===== config.mk =====
export PLATFORM = ihp-sg13g2
export DESIGN_NAME = decode_stage
export DESIGN_NICKNAME = d
export VERILOG_FILES = /design/src/rtl/decode_stage.sv
export SDC_FILE = /design/constraint.sdc
export NUM_CORES = 2
export LEC_CHECK = 0
export BUFFER_PORTS_ARGS = -buffer_cell sg13g2_buf_2
export CORE_UTILIZATION = 45
export DETAILED_ROUTE_END_ITERATION = 8
export GPL_ROUTABILITY_DRIVEN = 0
export PLACE_DENSITY = 0.65
export SYNTH_ARGS = -nofsm -noshare
export SYNTH_HDL_FRONTEND = slang
export SYNTH_SLANG_ARGS = --single-unit
export TNS_END_PERCENT = 1

===== constraint.sdc =====
create_clock -name clk -period 1.4 [get_ports clk]
set_clock_uncertainty 0.2 [all_clocks]
set_input_delay 0.14 -clock clk [delete_from_list [all_inputs] [get_ports clk]]
set_output_delay 0.14 -clock clk [all_outputs]
set_load 0.03 [all_outputs]

===== src/rtl/decode_stage.sv =====
// Instruction-decode stage of a 5-stage MIPS pipeline.
// Holds the register file, the main control decoder and load-use hazard
// detection, and drives the decode/execute pipeline register.
module decode_stage #(
  parameter int NUM_REGS = 32,
  parameter int DATA_W   = 32
) (
  input  logic              clk,
  input  logic              rst,
  input  logic [31:0]       fd_pc,
  input  logic [31:0]       fd_instr,
  input  logic              flush,
  input  logic              wb_we,
  input  logic [4:0]        wb_rd,
  input  logic [DATA_W-1:0] wb_data,
  output logic              stall,
  output logic [31:0]       de_pc,
  output logic [DATA_W-1:0] de_read1,
  output logic [DATA_W-1:0] de_read2,
  output logic [DATA_W-1:0] de_sign_ext,
  output logic [4:0]        de_rs,
  output logic [4:0]        de_rt,
  output logic [4:0]        de_rd,
  output logic [1:0]        de_wb,
  output logic [2:0]        de_mem,
  output logic [4:0]        de_ex
);

  localparam logic [5:0] OP_RTYPE = 6'b000000;
  localparam logic [5:0] OP_LW    = 6'b100011;
  localparam logic [5:0] OP_SW    = 6'b101011;
  localparam logic [5:0] OP_BEQ   = 6'b000100;
  localparam logic [5:0] OP_ADDI  = 6'b001000;

  logic [DATA_W-1:0] regs [NUM_REGS];

  logic [5:0]               opcode_p0;
  logic [4:0]               rs_p0;
  logic [4:0]               rt_p0;
  logic [4:0]               rd_p0;
  logic signed [DATA_W-1:0] sext_p0;
  logic [DATA_W-1:0]        read1_p0;
  logic [DATA_W-1:0]        read2_p0;
  logic [1:0]               wb_p0;
  logic [2:0]               mem_p0;
  logic [4:0]               ex_p0;
  logic                     uses_rt_p0;
  logic                     hz_p0;
  logic                     bubble_p0;

  // ---- stage p0: decode of the instruction held in the fetch/decode register
  assign opcode_p0 = fd_instr[31:26];
  assign rs_p0     = fd_instr[25:21];
  assign rt_p0     = fd_instr[20:16];
  assign rd_p0     = fd_instr[15:11];
  assign sext_p0   = {{(DATA_W-16){fd_instr[15]}}, fd_instr[15:0]};

  // Main control decoder; uses_rt marks opcodes that actually read rt as a source.
  always_comb begin
    wb_p0      = 2'b00;
    mem_p0     = 3'b000;
    ex_p0      = 5'b00000;
    uses_rt_p0 = 1'b0;
    case (opcode_p0)
      OP_RTYPE: begin wb_p0 = 2'b10; mem_p0 = 3'b000; ex_p0 = 5'b01010; uses_rt_p0 = 1'b1; end
      OP_LW:    begin wb_p0 = 2'b11; mem_p0 = 3'b100; ex_p0 = 5'b10000; end
      OP_SW:    begin wb_p0 = 2'b00; mem_p0 = 3'b010; ex_p0 = 5'b10000; uses_rt_p0 = 1'b1; end
      OP_BEQ:   begin wb_p0 = 2'b00; mem_p0 = 3'b001; ex_p0 = 5'b00001; uses_rt_p0 = 1'b1; end
      OP_ADDI:  begin wb_p0 = 2'b10; mem_p0 = 3'b000; ex_p0 = 5'b10000; end
      default:  begin wb_p0 = 2'b00; end
    endcase
  end

  // Register-file reads with same-cycle writeback bypass; $0 is hardwired to zero.
  always_comb begin
    read1_p0 = regs[rs_p0];
    read2_p0 = regs[rt_p0];
    if (rs_p0 == 5'd0)
      read1_p0 = '0;
    else if (wb_we && (wb_rd == rs_p0))
      read1_p0 = wb_data;
    if (rt_p0 == 5'd0)
      read2_p0 = '0;
    else if (wb_we && (wb_rd == rt_p0))
      read2_p0 = wb_data;
  end

  // Load-use hazard: a load in execute whose destination is a source of this instruction.
  assign hz_p0 = de_mem[2] && (de_rt != 5'd0) &&
                 ((de_rt == rs_p0) || ((de_rt == rt_p0) && uses_rt_p0));
  assign stall     = hz_p0 & ~flush;
  assign bubble_p0 = stall | flush;

  // Register-file write port; writes continue through stall and flush.
  always_ff @(posedge clk) begin
    if (rst) begin
      for (int i = 0; i < NUM_REGS; i++)
        regs[i] <= '0;
    end else if (wb_we && (wb_rd != 5'd0)) begin
      regs[wb_rd] <= wb_data;
    end
  end

  // ---- stage p1: decode/execute pipeline register, control zeroed on a bubble
  always_ff @(posedge clk) begin
    if (rst) begin
      de_pc       <= '0;
      de_read1    <= '0;
      de_read2    <= '0;
      de_sign_ext <= '0;
      de_rs       <= '0;
      de_rt       <= '0;
      de_rd       <= '0;
      de_wb       <= '0;
      de_mem      <= '0;
      de_ex       <= '0;
    end else begin
      de_pc       <= fd_pc;
      de_read1    <= read1_p0;
      de_read2    <= read2_p0;
      de_sign_ext <= sext_p0;
      de_rs       <= rs_p0;
      de_rt       <= rt_p0;
      de_rd       <= rd_p0;
      de_wb       <= bubble_p0 ? 2'b00    : wb_p0;
      de_mem      <= bubble_p0 ? 3'b000   : mem_p0;
      de_ex       <= bubble_p0 ? 5'b00000 : ex_p0;
    end
  end

endmodule


Word-level counts from Yosys, hierarchy flattened:

Memory sizes are Yosys's and may differ from the RTL's. A register that Yosys moved wholly into a read port is not among the register bits.
Cells that the tools add are included.

* equal/unequal tests: 6
* mux-type cells: 12
* bitwise logic cells: 3
* reduce and logical (&&, ||, !) cells: 17

Operators with widths (number)
* $mux 32: 1
* $reduce_or 32->1: 1
* $pmux 5 s3: 1
* $eq 6x6->1 const B: 2
* $eq 5x5->1: 2
* $logic_not 5->1: 2
* $reduce_bool 5->1: 2
* $pmux 3 s3: 1
* $reduce_or 2->1: 4
* $mux 1: 7
* $eq 6x3->1 const B: 1
* $eq 6x4->1 const B: 1
* $logic_not 6->1: 1
* $reduce_or 3->1: 2
* $mux 5: 1
* $logic_and 1x1->1: 4
* $pmux 2 s2: 1
* $and 1x1->1: 1
* $logic_or 1x1->1: 1
* $not 1->1: 1
* $or 1x1->1: 1

* register bits after elaboration: 73
* bits in writable memories: 1024
* bits of input ports: 105
* word-level logic and storage cells: 47
* memories: 1

Memory list
* regs: words 32, bits a word 32, rd ports 2, clocked after Yosys merged registers in 2, wr ports 32, line 35 `logic [DATA_W-1:0] regs [NUM_REGS];`

Depth between registers and ports, before layout:

* depth after elaboration: 9
* depth in mapped cells: 10
* depth with buffers taken out: 6

Worst setup path before layout:

Ideal clock, no wire load.

* kind: reg-to-output
* from: register de_rt[2]
* to: output port stall
* arrival time: 1048 ps
* setup slack: 12 ps
* cell stages (with the launch flop): 6
* path buffers: 0
* cell sequence: dfrbpq_1 xnor2_1 nand4_1 or4_1 a21oi_1 nor2b_1

* longest elaborated chain between the ends: 5
* elaborated cells on any way between the ends: 8
* classes of those cells: eq/ne (2); bitwise (1); reduce/logical (5)

RTL lines
* start: declaration: line 22 `output logic [4:0] de_rt,`
* start signal: assignment: line 123 `de_rt <= rt_p0;`
* $eq 5x5->1: line 90 `((de_rt == rs_p0) || ((de_rt == rt_p0) && uses_rt_p0));`
* $logic_and 1x1->1: line 90
* $logic_or 1x1->1: line 90
* $logic_and 1x1->1 *: line 89 `assign hz_p0 = de_mem[2] && (de_rt != 5'd0) &&`
* $and 1x1->1 *: line 91 `assign stall = hz_p0 & ~flush;`
* end: declaration: line 16 `output logic stall,`

Mark *: on every way between the ends. The rest lies on a longest branch, timed or not.

Final worst setup path:

* from: register de_rt[3]
* to: output port stall

The elaborated chain is that of the path after synthesis.

==> results.rst <==
.. list-table::
   :header-rows: 1

   * - Metric
     - Value
   * - Outcome
     - finished, violations left
   * - Violated checks
     - max-fanout violations, negative setup slack
   * - DRT Pass-1 Iters
     - 5
   * - Category of the most critical setup path
     - reg2out
   * - Placed Instances
     - 8993
   * - Layout Utilization
     - 59.3%
   * - Number of DRC violations after detailed routing
     - 0
   * - Critical path required time
     - 1060 ps
   * - Per-cell via count in the routed design
     - approximately 6.6
   * - Relative area change from synthesis to final layout
     - 31.2%
   * - Final cell count without fillers
     - 9353
   * - Count of clock tree sinks
     - 1122
   * - Leading cell types in the layout, fill and taps excluded
     - nand2_1 (2096), o21ai_1 (1196), tiehi (1122), dfrbpq_1 (1106), buf_1 (752)
   * - Number of core rows
     - 135
   * - Number of clock buffers inserted by TritonCTS
     - 190
   * - Number of top-level pins
     - 259
   * - Final setup violation count
     - 46
   * - Worst-margin pin slew
     - 415 ps
   * - Initial DRC Count
     - 5645
   * - PnR worst setup slack
     - -596 ps
   * - Vias
     - 61511
   * - Crit path max fanout
     - 3
   * - Count of final max-slew check failures
     - 0
   * - Crit path arrival time
     - 1660 ps
   * - Number of levels in the clock H-tree
     - 5
   * - Most frequent standard cell in the layout excluding fill and tap cells
     - nand2_1
   * - Unrepaired setup endpoints after global routing
     - true
   * - Clock period minus worst slack
     - 2000 ps
   * - Mean routed wirelength per cell
     - 39.7 um
   * - Worst-path cell chain
     - buf_1, xor2_1, nor3_1, nand3_1, a21oi_2, nor2b_2, buf_8
   * - Clock-pin slew reported for the worst setup and hold paths after clock tree synthesis
     - 30 ps
   * - Number of hold violations in the final report
     - 0
   * - Routed wire length
     - 372000 um
   * - Fin nets
     - 9445
   * - Commonest register cell after synthesis
     - dfrbpq_1
   * - Top cells by area, synth
     - dfrbpq_1 (47%), nand2_1 (13%), mux4_1 (11%)
   * - Max-fanout violation count
     - 1
   * - Share of the cycle needed by the critical path after routing
     - 143%
   * - VDD IR max
     - 18700 uV
   * - Fraction of the yosys area taken by sequential cells
     - a little under half
   * - CP startpoint kind
     - flop
   * - Proportion of layout cells with a drive suffix above 1
     - between 10% and 20%
   * - Slowest stage cell, crit path
     - nor3_1
   * - Syn avg cell area
     - 17.6 um^2
   * - Leakage power total
     - 7910 nW
   * - Die height
     - 547 um
   * - Tap cells
     - 0
   * - R2R Setup Slk
     - -380 ps
   * - Syn. warnings
     - 1
   * - Biggest area consumer among synthesized cells
     - dfrbpq_1
   * - Type of element capturing the critical path
     - primary output
   * - Max-cap violations
     - 0
   * - Class of the worst hold path
     - in2reg
   * - Synth Instances
     - 6688
   * - Max-slew headroom at the worst pin
     - 83.4%
   * - Fmax achieved
     - 501 MHz
   * - Via count of the first global-routing pass
     - 57899
   * - Latest clock arrival within the worst-skew pair
     - 440 ps
   * - Total power density per cell area
     - 537 nW/um^2
   * - Deepest clock path buffer count
     - 4
   * - Pin count of the biggest net entering global routing
     - 17
   * - End of the critical path
     - stall
   * - HPWL reported at the end of detailed placement
     - between 200000 and 300000 um
   * - Cell area after synthesis
     - 118000 um^2
   * - Worst flop-to-flop path startpoint
     - de_rt[0]$_SDFF_PP0_
   * - Unique masters post-synth
     - 41
   * - Critical path launch point
     - de_rt[3]$_SDFF_PP0_
   * - Path depth of the worst reg2reg path
     - 8
   * - Clock tree root driver cell
     - buf_16
   * - Global route total overflow
     - 0
   * - Routed Antenna Nets
     - 0
   * - Global-route wire length before repair
     - 515000 um
   * - Port buffer count
     - between 200 and 300
   * - Initial antenna violation count
     - 3
   * - Total GRT Usage
     - between 10% and 20%
   * - Count of state elements after synthesis
     - 1122
   * - Core Region
     - 261000 um^2
   * - Chip Width
     - 547 um
   * - Delay contributed by the slowest stage of the critical path
     - 230 ps
   * - Post-synth top area share
     - 46.6%
   * - Initial core utilization
     - a little under half
   * - CTS tree
     - done
   * - Worst reg2reg endpoint
     - de_wb[0]$_SDFF_PP0_
   * - Die ar.
     - 299000 um^2
## per-stage QoR
step                      worst slack, ps  setup TNS, ps  area (um^2)  hold slack [ps]  total power, mW
after detailed placement             -667        -320980       143000             94.6             50.8
after floorplan                      12.1              0       126000             30.1             48.1
after global placement               -619        -290500       143000             90.4             50.8
after global routing                 -739          -4160       155000             13.4             84.4
after CTS                            -658          -1900       155000             1.44             82.7
final                                -596          -4510       155000             92.6             83.1
## synthesized netlist by cell type, types with 5 or more instances
master	n
mux2_1	203
a21o_1	21
nor2b_1	89
nand2b_1	105
buf_4	236
xor2_1	8
nor4_2	5
or3_1	8
or2_1	13
nor2b_2	6
nand2_1	2096
nand3_1	42
a21oi_1	123
a22oi_1	113
or4_1	5
nor3_1	43
inv_1	27
dfrbpq_1	1122
nor2_1	112
o21ai_1	1196
a221oi_1	138
buf_2	89
xnor2_1	12
buf_8	165
nand3b_1	11
nor4_1	9
and2_1	16
nand4_1	20
buf_1	282
mux4_1	344
inv_2	5
nor2_2	6
## cells by family after synthesis
kind of cell | after synthesis | synth area share, %
compound gates | 1591 | 13.1
xor+xnor | 20 | 0.246
buf+inv | 807 | 8.90
flops | 1122 | 46.6
mux | 547 | 14.2
other cells | 2 | 0.0123
simple gates | 2599 | 16.9
## routing by layer
metal / up-vias / track usage, % / wire length, um / part of all wire [%]
Metal5: - / 0.0432 / 1320 / 0.35
Metal4: 111 / 1.62 / 32900 / 8.9
Metal3: 3635 / 25.4 / 167000 / 45
Metal2: 29095 / 36.2 / 171000 / 46
Metal1: 28670 / - / - / -
## sequential cells by signal (all words and copies together) (netlist names)
signal       cells
de_mem           3
de_wb            2
de_ex            3
de_sign_ext     16
regs           992
de_read2        32
de_read1        32
de_pc           32
de_rt            5
de_rs            5
## worst max-delay path, delay by kind of cell (launching register included)
kind                      cells  cell delay (ps)
AOI/OAI and AO/OA             1              190
buffers and inverters         2              190
and+or+nand+nor               3              560
DFF                           1              190
xor gates and xnor gates      1              100
## worst min path at each step
stage | from | to | slack [ps] | cells past startpoint
floorplan | fd_pc[0] | de_pc[0]$_SDFF_PP0_ | 30 | 1
global placement | regs[7][8]$_SDFFCE_PN0P_ | regs[7][8]$_SDFFCE_PN0P_ | 90 | 2
detailed placement | fd_pc[21] | de_pc[21]$_SDFF_PP0_ | 90 | 2
CTS | wb_data[17] | regs[22][17]$_SDFFCE_PN0P_ | 1 | 4
global route | wb_data[15] | regs[22][15]$_SDFFCE_PN0P_ | 10 | 4
finish | wb_we | regs[27][27]$_SDFFCE_PN0P_ | 90 | 9
## what timing repair did
action / CTS / global route
resized for setup: 16 / 31
hold buffers: 151 / 0
endpoints found under the hold margin: 1110 / 0
pin swaps: 6 / 12
endpoints found under the setup margin: 38 / 52
setup buffers: 4 / 1
## area by class of cell
| class | count | area (um^2) |
|---|---|---|
| Multi-Input combinational cell | 4757 | 52500 |
| Inverter | 32 | 183 |
| Sequential cell | 1122 | 55000 |
| Clock buffer | 204 | 9250 |
| Antenna cell | 1 | 5.44 |
| Timing Repair Buffer | 2114 | 29600 |
| Fill cell | 13108 | 106000 |
| Tie cell | 1123 | 8150 |
## power breakdown
group	internal [mW]	switching, mW
logic	3.24	3.66
registers	43.9	0.203
clock network	21.2	10.9
No activity file was read; power rests on OpenSTA's default activity.
